**src/rtl/keypad_scan_ctrl.sv**
```systemverilog
// rtl/keypad_scan_ctrl.sv - 4x4 keypad row scan, debounce and key strobe FSM
//
// Purpose: drives the keypad rows active-low one at a time, samples the
// already-synchronized columns, freezes on a pressed row, debounces the
// press, emits a one-cycle key strobe with the hex code, then waits for a
// debounced release before scanning resumes.
//
// Ports:
//   clk        in   1  system clock
//   reset      in   1  asynchronous, active-high reset
//   cols_sync  in   4  synchronized columns, active-low, bit i = column i
//   rows       out  4  row drive, active-low, exactly one bit low
//   key_code   out  4  hex code of the last accepted key
//   key_valid  out  1  one-cycle strobe when a key is accepted
//   key_held   out  1  high from key_valid until the debounced release
module keypad_scan_ctrl #(
  parameter int SCAN_DIV        = 1000,
  parameter int DEBOUNCE_CYCLES = 20000
) (
  input  logic       clk,
  input  logic       reset,
  input  logic [3:0] cols_sync,
  output logic [3:0] rows,
  output logic [3:0] key_code,
  output logic       key_valid,
  output logic       key_held
);

  localparam int MAX_CNT = (SCAN_DIV > DEBOUNCE_CYCLES) ? SCAN_DIV : DEBOUNCE_CYCLES;
  localparam int CW      = $clog2(MAX_CNT + 1);
  localparam logic [CW-1:0] SCAN_LAST = CW'(SCAN_DIV - 1);
  localparam logic [CW-1:0] DB_LAST   = CW'(DEBOUNCE_CYCLES - 1);

  typedef enum logic [1:0] {
    S_SCAN,
    S_DEBOUNCE,
    S_HOLD,
    S_RELEASE
  } state_e;

  state_e          state_q;
  logic [1:0]      row_idx_q;
  logic [CW-1:0]   cnt_q;
  logic [3:0]      col_cap_q;
  logic [3:0]      key_code_q;
  logic            key_valid_q;
  logic            key_held_q;

  logic            single_low_d;
  logic [1:0]      col_idx_d;
  logic [3:0]      code_d;

  // Decode the captured columns: a valid key has exactly one low bit.
  always_comb begin
    single_low_d = 1'b1;
    col_idx_d    = 2'd0;
    case (col_cap_q)
      4'b1110: col_idx_d = 2'd0;
      4'b1101: col_idx_d = 2'd1;
      4'b1011: col_idx_d = 2'd2;
      4'b0111: col_idx_d = 2'd3;
      default: single_low_d = 1'b0;
    endcase
  end

  // Keypad legend, indexed by {row, column}.
  always_comb begin
    code_d = 4'h0;
    case ({row_idx_q, col_idx_d})
      4'b00_00: code_d = 4'h1;
      4'b00_01: code_d = 4'h2;
      4'b00_10: code_d = 4'h3;
      4'b00_11: code_d = 4'hA;
      4'b01_00: code_d = 4'h4;
      4'b01_01: code_d = 4'h5;
      4'b01_10: code_d = 4'h6;
      4'b01_11: code_d = 4'hB;
      4'b10_00: code_d = 4'h7;
      4'b10_01: code_d = 4'h8;
      4'b10_10: code_d = 4'h9;
      4'b10_11: code_d = 4'hC;
      4'b11_00: code_d = 4'hE;
      4'b11_01: code_d = 4'h0;
      4'b11_10: code_d = 4'hF;
      default:  code_d = 4'hD;
    endcase
  end

  always_ff @(posedge clk or posedge reset) begin
    if (reset) begin
      state_q     <= S_SCAN;
      row_idx_q   <= 2'd0;
      cnt_q       <= '0;
      col_cap_q   <= 4'hF;
      key_code_q  <= 4'h0;
      key_valid_q <= 1'b0;
      key_held_q  <= 1'b0;
    end else begin
      key_valid_q <= 1'b0;
      case (state_q)
        S_SCAN: begin
          if (cnt_q == SCAN_LAST) begin
            cnt_q <= '0;
            if (cols_sync == 4'hF) begin
              row_idx_q <= row_idx_q + 2'd1;
            end else begin
              // Row stays driven so the debounce watches the same contact.
              col_cap_q <= cols_sync;
              state_q   <= S_DEBOUNCE;
            end
          end else begin
            cnt_q <= cnt_q + 1'b1;
          end
        end
        S_DEBOUNCE: begin
          if (cols_sync != col_cap_q) begin
            cnt_q     <= '0;
            row_idx_q <= row_idx_q + 2'd1;
            state_q   <= S_SCAN;
          end else if (cnt_q == DB_LAST) begin
            cnt_q <= '0;
            if (single_low_d) begin
              key_valid_q <= 1'b1;
              key_code_q  <= code_d;
              key_held_q  <= 1'b1;
              state_q     <= S_HOLD;
            end else begin
              // Multi-key chord on one row is ignored.
              row_idx_q <= row_idx_q + 2'd1;
              state_q   <= S_SCAN;
            end
          end else begin
            cnt_q <= cnt_q + 1'b1;
          end
        end
        S_HOLD: begin
          cnt_q <= '0;
          if (cols_sync == 4'hF) begin
            state_q <= S_RELEASE;
          end
        end
        S_RELEASE: begin
          if (cols_sync != 4'hF) begin
            // Bounce during release: keep holding, no repeat strobe.
            cnt_q   <= '0;
            state_q <= S_HOLD;
          end else if (cnt_q == DB_LAST) begin
            cnt_q      <= '0;
            key_held_q <= 1'b0;
            row_idx_q  <= row_idx_q + 2'd1;
            state_q    <= S_SCAN;
          end else begin
            cnt_q <= cnt_q + 1'b1;
          end
        end
        default: begin
          cnt_q   <= '0;
          state_q <= S_SCAN;
        end
      endcase
    end
  end

  assign rows      = ~(4'b0001 << row_idx_q);
  assign key_code  = key_code_q;
  assign key_valid = key_valid_q;
  assign key_held  = key_held_q;

endmodule

```
**config.mk**
```make
export PLATFORM = ihp-sg13g2
export DESIGN_NAME = keypad_scan_ctrl
export DESIGN_NICKNAME = d
export VERILOG_FILES = /design/src/rtl/keypad_scan_ctrl.sv
export SDC_FILE = /design/constraint.sdc
export NUM_CORES = 1
export LEC_CHECK = 0
export BUFFER_PORTS_ARGS = -buffer_cell sg13g2_buf_4
export CAP_MARGIN = 20
export CORE_AREA = 17 17 93 96
export CTS_CLUSTER_SIZE = 8
export DETAILED_ROUTE_END_ITERATION = 16
export DIE_AREA = 0 0 110 113
export GPL_TIMING_DRIVEN = 0
export PLACE_DENSITY = 0.85
export SYNTH_ARGS = -nofsm -noshare
export SYNTH_HDL_FRONTEND = slang
export SYNTH_SLANG_ARGS = --single-unit
```
**constraint.sdc**
```tcl
create_clock -name clk -period 3.2 [get_ports clk]
set_input_delay 0 -clock clk [delete_from_list [all_inputs] [get_ports clk]]
set_output_delay 0 -clock clk [all_outputs]
set_load 0.01 [all_outputs]
```
==> metrics.log, run 1 <==
[metrics] most numerous cell on the critical path: sg13g2_nand3_1
[metrics] CTS buffer count: 9
[metrics] Core Rows: 20
[metrics] final design instance area without fill: 3660 µm²
[metrics] Finished Layout Cells: 252
[metrics] Worst setup SP type: register
[metrics] maximum root-to-sink buffer count: 2
[metrics] Die Footprint: 12400 µm²
[metrics] number of distinct library cells after synthesis: 29
[metrics] Compound-Gate Fraction of Synth Area: 0.118
[metrics] peak per-stage delay on the critical path: 0.23 ns
[metrics] drt total wl: 5240 µm
[metrics] area of combinational cells with multiple inputs: 1580 µm²
[metrics] Post-route DRC: 0
[metrics] Final Slew Violations: 0
[metrics] aggregate negative setup slack: 0 ns
[metrics] count of mapped cells out of synthesis: ~210
[metrics] sequential group share of total power: 0.631
[metrics] Synthesis Warnings: 1
[metrics] net count after synthesis: roughly 210
[metrics] multiplexer share of the synthesized area: 0
[metrics] synthesized cell area: 3130 µm²
[metrics] routed via count: 1542
[metrics] largest fanout on the critical path: 8
[metrics] upper clock frequency limit: 0.746 GHz
[metrics] number of hold violations in the final report: 0
[metrics] proportion of netlist area held by the largest area contributor: 0.453
[metrics] maxcap violations: 0
[metrics] number of max-fanout violations in the final report: 0
[metrics] Data arrival, critical path: 1.42 ns
[metrics] commonest register cell after synthesis: sg13g2_dfrbpq_1
[metrics] clock sinks: 29
[metrics] CP required: 3.28 ns
[metrics] sum of internal, switching and leakage power: 0.910 mW
[metrics] worst slack at placement: 1.87 ns
[metrics] routed len/inst: 20.8 µm
[metrics] mean post-synth cell area: around 15 µm²
[metrics] post-synthesis share of cell area spent on and, or, nand and nor gates: 0.284
[metrics] final critical-path setup slack: 1.86 ns
[metrics] total grt overflow: 0
[metrics] highest-utilization routing layer at the global route stage: Metal2
[metrics] leading cell types in the layout, fill and taps excluded: sg13g2_dfrbpq_1 (29), sg13g2_nor2_1 (26), sg13g2_buf_4 (26)
[metrics] first-pass iteration count of the detailed router: 4
[metrics] switching share of power: 0.210
[metrics] final-layout fill cell count: 313
[metrics] FF-to-FF setup slack: 1.86 ns
[metrics] via count of the first global-routing pass: 1605
[metrics] #FFs+latches synth: 29
[metrics] GR Layer Usage Metal2: 0.168
[metrics] Seq/Total Area, Yosys: 0.453
[metrics] maximum number of pins on one net before global-route repair: 9
[metrics] area growth from synthesis to layout: 16.7%
[metrics] final cycle utilization of the critical path: 0.419
[metrics] clock network latency to the later pin of the worst-skew pair: between 0.2 and 0.25 ns
[metrics] capturing element type of the critical path: register
[metrics] Global Route Metal4 Usage: 0
[metrics] worst-case vdd ir drop: 0.00135 V
[metrics] Horiz. Die Dim: 110 µm
[metrics] category of cells accounting for the largest share of critical-path delay: simple AND/OR/NAND/NOR gates
[metrics] largest family of logic cells by synthesized area: simple AND/OR/NAND/NOR gates
[metrics] area after detailed placement: between 3000 and 4000 µm²
[metrics] clock tree from TritonCTS: done
[metrics] post-synthesis share of cell area spent on xor and xnor gates: 0.102
[metrics] total routing usage reported by global routing: 0.0651
[metrics] # diodes: 0
[metrics] count of inserted tapcells: 0
[metrics] Final GP Congestion: 0.467
[metrics] clock-pin slew on the worst setup and hold paths: 0.03 ns
[metrics] Crit Path Category: reg2reg
[metrics] worst path buffer plus inverter count: 1
[metrics] final setup violation count: 0
[metrics] transition time of the tightest slew-check pin: 0.244 ns
[metrics] layout cell share with drive strength beyond 1: 0.115
[metrics] cell-by-cell listing of the critical path: nand3_1, nor2_2, and4_1, nand3_1, buf_4, o21ai_1
[metrics] final-stage net count: roughly 260
[metrics] worst slew margin relative to its limit: 0.903
[metrics] worst hold path type: in2async
[metrics] Initial Util: 0.550
[metrics] combinational share of power: 0.159
[metrics] top area cells in the synthesized netlist: sg13g2_dfrbpq_1 (45%), sg13g2_xor2_1 (6.9%), sg13g2_nor2_1 (6.0%)
[metrics] initial antenna violation count: 0
[metrics] Sequential cell area: 1420 µm²
[metrics] setup repair after global routing missed its margin: no
[metrics] number of H-tree levels: 3
[metrics] Worst Skew: ~0.0086 ns
[metrics] leading cell type in the layout, fill and taps excluded: sg13g2_dfrbpq_1
[metrics] vertical die dimension: 113 µm
[metrics] Cell Int Power: slightly above 0.7 mW
[metrics] power density cells: about 250 nW/µm²
[metrics] hold slack: 0.130 ns
[metrics] clock network fraction of design power: 0.211
[metrics] number of cells in the design after placement: 236
[metrics] Final Util: 0.642
[metrics] Port Buffer Count: 15
[metrics] number of placed I/O pins: 16
[metrics] library cell with the largest summed area after synthesis: sg13g2_dfrbpq_1
[metrics] minimum clock period after layout: 1.34 ns
[metrics] run status: completed
[metrics] number of nets with antenna violations after detailed routing: 0
[metrics] Metal3 usage: 0.102
[metrics] Setup Buffers After CTS: 0
[metrics] total net switching power: 0.192 mW
[metrics] Vias/cell: 6.12
[metrics] drt initial violations: 107
[metrics] global-route wire length before repair: 9040 µm
[metrics] Static Leakage: 143 nW
[metrics] Std-Cell Core Area: 5700 µm²
[metrics] Clock Tree Root: sg13g2_buf_4
[metrics] Post-DP HPWL: 3930 µm
[metrics] slowest CP cell: sg13g2_dfrbpq_1
==> path summary, 6_finish.rpt <==
path                             startpoint     endpoint  cells past startpoint
worst min-delay path                  reset     cnt_q[3]                      3
min in group clk                key_code[1]  key_code[1]                      2
max in group asynchronous             reset     cnt_q[1]                      5
worst max-delay path               cnt_q[2]  key_code[3]                      6
worst min register to register  key_code[1]  key_code[1]                      2
worst max register to register     cnt_q[2]  key_code[3]                      6
==> worst min-delay path: stages <==
cell and delay [ns]:
sg13g2_buf_4 0.06, sg13g2_inv_1 0.03, sg13g2_buf_1 0.13
==> per-layer routing <==
layer,routed length (µm),vias up
Metal3,2410,19
Metal1,-,824
Metal5,0,-
Metal2,2730,699
Metal4,100,0
==> cell usage after synthesis (3+ instances only) <==
master and n:
sg13g2_nor4_1 4, sg13g2_buf_1 7, sg13g2_xnor2_1 7, sg13g2_nor2_1 26, sg13g2_nand3_1 9, sg13g2_nand2b_1 5, sg13g2_nor2b_1 3, sg13g2_o21ai_1 20
sg13g2_and2_1 4, sg13g2_nand2_1 20, sg13g2_dfrbpq_1 29, sg13g2_nor3_1 9, sg13g2_a22oi_1 4, sg13g2_nand4_1 8, sg13g2_inv_1 8, sg13g2_xor2_1 15
sg13g2_a21oi_1 13
==> area by class of cell <==
cell class                 instances  share of cell area
timing repair buffer              32               0.103
multi-input combinational        161               0.432
sequential                        29               0.388
buffer                            10              0.0243
clock buffer                       9              0.0357
inverter                           8              0.0119
clock inverter                     3             0.00446
==> power by group through the flow <==
stage	combinational (mW)	sequential [mW]	clock, mW
global placement	0.129	0.578	0
finish	0.145	0.574	0.192
floorplan	0.0982	0.571	0
global route	0.161	0.577	0.215
detailed placement	0.140	0.578	0
CTS	0.143	0.573	0.196
==> flip-flops by register name, indices dropped and copies added, names as in the netlist <==
name,cells
cnt_q,15
col_cap_q,4
key_valid,1
row_idx_q,2
state_q,2
key_held,1
key_code,4
==> timing repair <==
action                                 CTS  global route
endpoints found under the hold margin    4             0
gates resized for setup                  0             0
hold buffers                             4             0
==> cells by family after synthesis <==
kind of cell / Yosys count
AND/OR/NAND/NOR: 100
XOR/XNOR: 22
AO/OA/AOI/OAI: 39
buffers and inverters: 18
flip-flops: 29
Power figures use the tool's default switching activity.
==> inputs of run 2 (changes only) <==
clock period = 1.25 ns   (was 3.2 ns; I/O delays follow)
==> run 2 against run 1 <==
Effect of this change: the run now ends with setup timing unresolved; core utilization rose by 4.2 points; clock power rose to 2.6 times the previous value; critical path depth increased by 3; via count is 11% higher; sequential power grew to 2.6 times the previous value; worst setup slack lost 1.9 ns; first-iteration DRC count up 39%; combinational power rose to 2.9 times the previous value; sequential share of layout area down 2.0 points; largest power group unchanged.
==> metrics.log, run 2 (synthesis results as in run 1) <==
[metrics] category of cells accounting for the largest share of critical-path delay: buffers and inverters
[metrics] final critical-path setup slack: -0.0503 ns (-1.91 ns)
[metrics] # diodes: 0 (unchanged)
[metrics] failing checks: setup timing
[metrics] leading cell type in the layout, fill and taps excluded: sg13g2_buf_1
[metrics] Worst setup SP type: primary input
[metrics] number of hold violations in the final report: 0 (unchanged)
[metrics] power density cells: 614 nW/µm² (+150%)
[metrics] hold slack: 0.127 ns (-0.00261 ns)
[metrics] Crit Path Category: in2reg
[metrics] Static Leakage: 135 nW (-5.5%)
[metrics] final-stage net count: 280 (+8.9%)
[metrics] number of cells in the design after placement: 236 (unchanged)
[metrics] Horiz. Die Dim: 110 µm (unchanged)
[metrics] CTS buffer count: 9 (unchanged)
[metrics] Std-Cell Core Area: 5700 µm² (unchanged)
[metrics] area growth from synthesis to layout: 24.4%
[metrics] first-pass iteration count of the detailed router: 4 (unchanged)
[metrics] total routing usage reported by global routing: 0.0666 (+0.00143)
[metrics] clock tree from TritonCTS: done
[metrics] Initial Util: 0.550 (unchanged)
[metrics] Metal3 usage: 0.103 (+0.000863)
[metrics] GR Layer Usage Metal2: 0.174 (+0.00563)
[metrics] largest fanout on the critical path: 4 (-4)
[metrics] Final Slew Violations: 0 (unchanged)
[metrics] Finished Layout Cells: 275 (+9.1%)
[metrics] clock sinks: 29 (unchanged)
[metrics] cell-by-cell listing of the critical path: dlygate4sd3_1, buf_4, xor2_1, nand4_1, buf_2, or2_1, a21oi_1, a21oi_1, nor2_1
[metrics] number of placed I/O pins: 16 (unchanged)
[metrics] Global Route Metal4 Usage: 0 (unchanged)
[metrics] Final GP Congestion: 0.467 (unchanged)
[metrics] Core Rows: 20 (unchanged)
[metrics] upper clock frequency limit: 0.769 GHz
[metrics] Clock Tree Root: sg13g2_buf_4
[metrics] most numerous cell on the critical path: sg13g2_a21oi_1
[metrics] initial antenna violation count: 0 (unchanged)
[metrics] peak per-stage delay on the critical path: 0.37 ns (+0.14 ns)
[metrics] final setup violation count: 7 (+7)
[metrics] layout cell share with drive strength beyond 1: 0.185 (+0.0704)
[metrics] routed via count: 1704 (+11%)
[metrics] sum of internal, switching and leakage power: 2.39 mW (+160%)
[metrics] slowest CP cell: sg13g2_dlygate4sd3_1
[metrics] maximum number of pins on one net before global-route repair: 9 (unchanged)
[metrics] setup repair after global routing missed its margin: yes
[metrics] total grt overflow: 0 (unchanged)
[metrics] drt initial violations: 149 (+39%)
[metrics] worst-case vdd ir drop: 0.00538 V (+300%)
[metrics] minimum clock period after layout: 1.30 ns
[metrics] Vias/cell: 6.20 (+1.3%)
[metrics] worst slack at placement: -0.0773 ns (-1.95 ns)
[metrics] capturing element type of the critical path: register
[metrics] number of max-fanout violations in the final report: 0 (unchanged)
[metrics] maxcap violations: 0 (unchanged)
[metrics] area after detailed placement: 3450 µm² (unchanged)
[metrics] worst slew margin relative to its limit: 0.904 (about the same)
[metrics] number of H-tree levels: 3 (unchanged)
[metrics] flip-flop count of the largest register, all copies and words added: 15 (unchanged)
[metrics] run status: complete, but fails checks
[metrics] global-route wire length before repair: 9240 µm (+2.2%)
[metrics] via count of the first global-routing pass: 1629 (+1.5%)
[metrics] vertical die dimension: 113 µm (unchanged)
[metrics] routed len/inst: 21.6 µm (+4.0%)
[metrics] worst hold path type: in2async
[metrics] final cycle utilization of the critical path: 1.04
[metrics] worst path buffer plus inverter count: 3 (+2)
[metrics] Final Util: 0.684 (+0.0420)
[metrics] Worst Skew: 0.00666 ns (-0.00190 ns)
[metrics] final design instance area without fill: 3900 µm² (+6.5%)
[metrics] Port Buffer Count: 15 (unchanged)
[metrics] CP required: 1.33 ns (-1.95 ns)
[metrics] drt total wl: 5950 µm (+14%)
[metrics] largest reg by FF count: cnt_q
[metrics] Post-DP HPWL: 3930 µm (unchanged)
[metrics] highest-utilization routing layer at the global route stage: Metal2
[metrics] Data arrival, critical path: 1.38 ns (-0.04 ns)
[metrics] Die Footprint: 12400 µm² (unchanged)
[metrics] count of inserted tapcells: 0 (unchanged)
[metrics] clock-pin slew on the worst setup and hold paths: 0.03 ns (about the same)
[metrics] leading cell types in the layout, fill and taps excluded: sg13g2_buf_1 (36), sg13g2_buf_4 (27), sg13g2_nor2_1 (24)
[metrics] number of nets with antenna violations after detailed routing: 0 (unchanged)
[metrics] Post-route DRC: 0 (unchanged)
[metrics] clock network latency to the later pin of the worst-skew pair: 0.22 ns (about the same)
[metrics] aggregate negative setup slack: -0.198 ns (-0.198 ns)
[metrics] maximum root-to-sink buffer count: 2 (unchanged)
[metrics] transition time of the tightest slew-check pin: 0.242 ns (-0.00210 ns)
run 2: routing by layer:
layer   routed length, µm  part of all wire  vias up
Metal3               2560              0.43       66
Metal5                  0                 0        -
Metal1                  -                 -      871
Metal4                291             0.049        0
Metal2               3100              0.52      767
run 2: worst paths after layout:
path | depth (start not counted) | startpoint | to | slack (ns)
worst max-delay path | 9 | cols_sync[2] | cnt_q[6] | -0.05
worst min-delay path | 3 | reset | cnt_q[3] | 0.13
worst max register to register | 7 | col_cap_q[2] | cnt_q[6] | 0
worst min register to register | 2 | key_code[1] | key_code[1] | 0.28
max in group asynchronous | 5 | reset | cnt_q[1] | 0.58
min in group clk | 2 | key_code[1] | key_code[1] | 0.28
run 2: final cells by class:
type,instances,area (µm²)
multi-input combinational,161,1600
timing repair buffer,55,575
clock inverter,3,16.3
buffer,10,90.7
inverter,8,45.4
clock buffer,9,131
fill,284,1800
sequential,29,1440
run 2: power breakdown:
part           switching [mW]  internal [mW]
registers              0.0695           1.41
clock network           0.221          0.270
logic                   0.221          0.204
total                   0.512           1.88
run 2: worst reg2reg max path: stages, from the launching register on:
cell	delay [ns]
sg13g2_dfrbpq_2	0.21
sg13g2_xor2_1	0.11
sg13g2_nand4_1	0.19
sg13g2_buf_2	0.13
sg13g2_or2_1	0.13
sg13g2_a21oi_1	0.11
sg13g2_a21oi_1	0.13
sg13g2_nor2_1	0.10
run 2: what timing repair did:
item                                    CTS  global route
resized for setup                         1            20
endpoints found under the setup margin   11            24
setup buffers                             7            16
hold buffers                              4             0
endpoints found under the hold margin     4             0
pin swaps                                 4            13
==> inputs of run 3 (changes only) <==
clock period = 1.2 ns   (was 1.25 ns; I/O delays follow)
==> run 3 against run 2 <==
Effect of this change: the flow still finishes with violations (setup timing); global-route usage is 0.23 points higher; sequential power is 3% higher; flip-flop and latch count stayed put; first-iteration DRC count is 20% higher; sequential share of layout area is 1.1 points lower; worst setup slack worse by 0.045 ns; critical path type is now reg2reg; critical endpoint is now row_idx_q[0].
==> metrics.log, run 3 (synthesis results as in run 1) <==
[metrics] clock tree from TritonCTS: done
[metrics] Worst Skew: 0.00691 ns (+0.000252 ns)
[metrics] clock network fraction of design power: 0.197 (-0.008)
[metrics] number of max-fanout violations in the final report: 0 (unchanged)
[metrics] area after detailed placement: 3450 µm² (unchanged)
[metrics] peak per-stage delay on the critical path: 0.22 ns (-0.15 ns)
[metrics] sum of internal, switching and leakage power: 2.59 mW (+8.4%)
[metrics] Data arrival, critical path: 1.38 ns (about the same)
[metrics] total net switching power: 0.585 mW (+14%)
[metrics] Die Footprint: 12400 µm² (unchanged)
[metrics] drt initial violations: 179 (+20%)
[metrics] Global Route Metal4 Usage: 0 (unchanged)
[metrics] Port Buffer Count: 15 (unchanged)
[metrics] Core Rows: 20 (unchanged)
[metrics] flip-flop count of the largest register, all copies and words added: 15 (unchanged)
[metrics] end point of the critical path: row_idx_q[0]
[metrics] Std-Cell Core Area: 5700 µm² (unchanged)
[metrics] run status: complete, but fails checks
[metrics] Final Util: 0.705 (+0.0210)
[metrics] setup repair after global routing missed its margin: yes
[metrics] via count of the first global-routing pass: 1693 (+3.9%)
[metrics] Static Leakage: 130 nW (-3.3%)
[metrics] initial antenna violation count: 0 (unchanged)
[metrics] worst slack at placement: -0.127 ns (-0.0500 ns)
[metrics] leading cell types in the layout, fill and taps excluded: sg13g2_buf_1 (48), sg13g2_buf_4 (26), sg13g2_nor2_1 (23)
[metrics] Vias/cell: 6.33 (+2.1%)
[metrics] final design instance area without fill: 4020 µm² (+3.1%)
[metrics] combinational share of power: 0.212 (+0.034)
[metrics] largest fanout on the critical path: 5 (+1)
[metrics] Final GP Congestion: 0.467 (unchanged)
[metrics] number of hold violations in the final report: 0 (unchanged)
[metrics] Post-DP HPWL: 3930 µm (unchanged)
[metrics] GR Layer Usage Metal2: 0.181 (+0.00684)
[metrics] routed len/inst: 22.6 µm (+4.6%)
[metrics] Crit Path Category: reg2reg
[metrics] worst-case vdd ir drop: 0.00781 V (+45%)
[metrics] Post-route DRC: 0 (unchanged)
[metrics] switching share of power: 0.226 (+0.0117)
[metrics] total routing usage reported by global routing: 0.0688 (+0.00228)
[metrics] total grt overflow: 0 (unchanged)
[metrics] highest-utilization routing layer at the global route stage: Metal2
[metrics] clock network latency to the later pin of the worst-skew pair: 0.22 ns (about the same)
[metrics] cell-by-cell listing of the critical path: nand4_1, nor2_1, nand3_1, o21ai_1, and3_1, xnor2_1
[metrics] largest reg by FF count: cnt_q
[metrics] final cycle utilization of the critical path: 1.08
[metrics] hold slack: 0.119 ns (-0.00831 ns)
[metrics] capturing element type of the critical path: register
[metrics] crit path launch: cnt_q[5]
[metrics] final-stage net count: 292 (+4.3%)
[metrics] Worst Reg-to-Reg Cells: 6 (-1)
[metrics] Worst setup SP type: register
[metrics] transition time of the tightest slew-check pin: 0.279 ns (+0.0375 ns)
[metrics] maximum root-to-sink buffer count: 2 (unchanged)
[metrics] aggregate negative setup slack: -0.631 ns (-0.433 ns)
[metrics] number of cells in the design after placement: 236 (unchanged)
[metrics] startpoint of the worst register-to-register path: cnt_q[5]
[metrics] count of inserted tapcells: 0 (unchanged)
[metrics] power density cells: 645 nW/µm² (+5.1%)
[metrics] routed via count: 1816 (+6.6%)
[metrics] number of placed I/O pins: 16 (unchanged)
[metrics] CTS buffer count: 9 (unchanged)
[metrics] final critical-path setup slack: -0.0952 ns (-0.0449 ns)
[metrics] final-layout fill cell count: 269 (-5.3%)
[metrics] # diodes: 0 (unchanged)
[metrics] worst hold path type: in2async
[metrics] Final Slew Violations: 0 (unchanged)
[metrics] FF-to-FF setup slack: -0.1 ns (-0.10 ns)
[metrics] failing checks: setup timing
[metrics] Clock Tree Root: sg13g2_buf_4
[metrics] Finished Layout Cells: 287 (+4.4%)
[metrics] Metal3 usage: 0.106 (+0.00288)
[metrics] first-pass iteration count of the detailed router: 4 (unchanged)
[metrics] CP required: 1.28 ns (-0.05 ns)
[metrics] upper clock frequency limit: roughly 0.77 GHz
[metrics] clock sinks: 29 (unchanged)
[metrics] drt total wl: 6500 µm (+9.1%)
[metrics] final setup violation count: 15 (+8)
[metrics] sequential group share of total power: 0.592 (-0.025)
[metrics] slowest CP cell: sg13g2_dfrbpq_2
[metrics] vertical die dimension: 113 µm (unchanged)
[metrics] worst slew margin relative to its limit: 0.889 (-0.0149)
[metrics] Cell Int Power: 2.01 mW (+6.8%)
[metrics] maxcap violations: 0 (unchanged)
[metrics] layout cell share with drive strength beyond 1: 0.199 (+0.0132)
[metrics] number of H-tree levels: 3 (unchanged)
[metrics] Horiz. Die Dim: 110 µm (unchanged)
[metrics] number of nets with antenna violations after detailed routing: 0 (unchanged)
[metrics] global-route wire length before repair: 9600 µm (+4.0%)
[metrics] area growth from synthesis to layout: 28.2%
[metrics] Reg2Reg Capture Point: row_idx_q[0]
[metrics] leading cell type in the layout, fill and taps excluded: sg13g2_buf_1
[metrics] maximum number of pins on one net before global-route repair: 9 (unchanged)
[metrics] Initial Util: 0.550 (unchanged)
[metrics] clock-pin slew on the worst setup and hold paths: 0.04 ns (about the same)
[metrics] minimum clock period after layout: 1.30 ns
-- run 3: metal layers --
metal	wire (µm)	vias to the layer above
Metal5	47	-
Metal1	-	893
Metal3	2740	102
Metal2	3120	813
Metal4	589	8
-- run 3: worst max-delay path: cells and delay by family (launching register included) --
| family | cells | cell delay, ns |
|---|---|---|
| and+or+nand+nor | 4 | 0.66 |
| DFF | 1 | 0.22 |
| AOI/OAI and AO/OA | 1 | 0.19 |
| xor gates and xnor gates | 1 | 0.09 |
-- run 3: final cells by class --
class / count / area, µm² / share of cell area
Multi-Input combinational cell: 161 / 1640 / 0.408
Sequential cell: 29 / 1440 / 0.358
Timing Repair Buffer: 67 / 659 / 0.164
Clock buffer: 9 / 131 / 0.0325
Buffer: 10 / 88.9 / 0.0221
Inverter: 8 / 45.4 / 0.0113
Clock inverter: 3 / 16.3 / 0.00407
-- run 3: worst min path at each step --
stage                            start            to  depth (start not counted)
after floorplan           cols_sync[0]  col_cap_q[0]                          1
after global placement    cols_sync[2]  col_cap_q[2]                          2
after detailed placement  cols_sync[2]  col_cap_q[2]                          2
after CTS                        reset      cnt_q[3]                          3
after global routing             reset      cnt_q[3]                          3
final                            reset      cnt_q[3]                          3
-- run 3: power by group through the flow --
stage	Sequential [mW]	Clock, mW	Combinational [mW]
after floorplan	1.52	0	0.262
after global routing	1.54	0.573	0.606
after global placement	1.54	0	0.344
final	1.53	0.510	0.549
after detailed placement	1.54	0	0.372
after CTS	1.54	0.522	0.421
-- run 3: timing repair --
action                                  CTS  global route
resized for setup                         8            20
hold endpoints to repair                  4             0
endpoints found under the setup margin   15            30
setup buffers                            17            19
pin swaps                                 7            14
hold buffers                              4             0
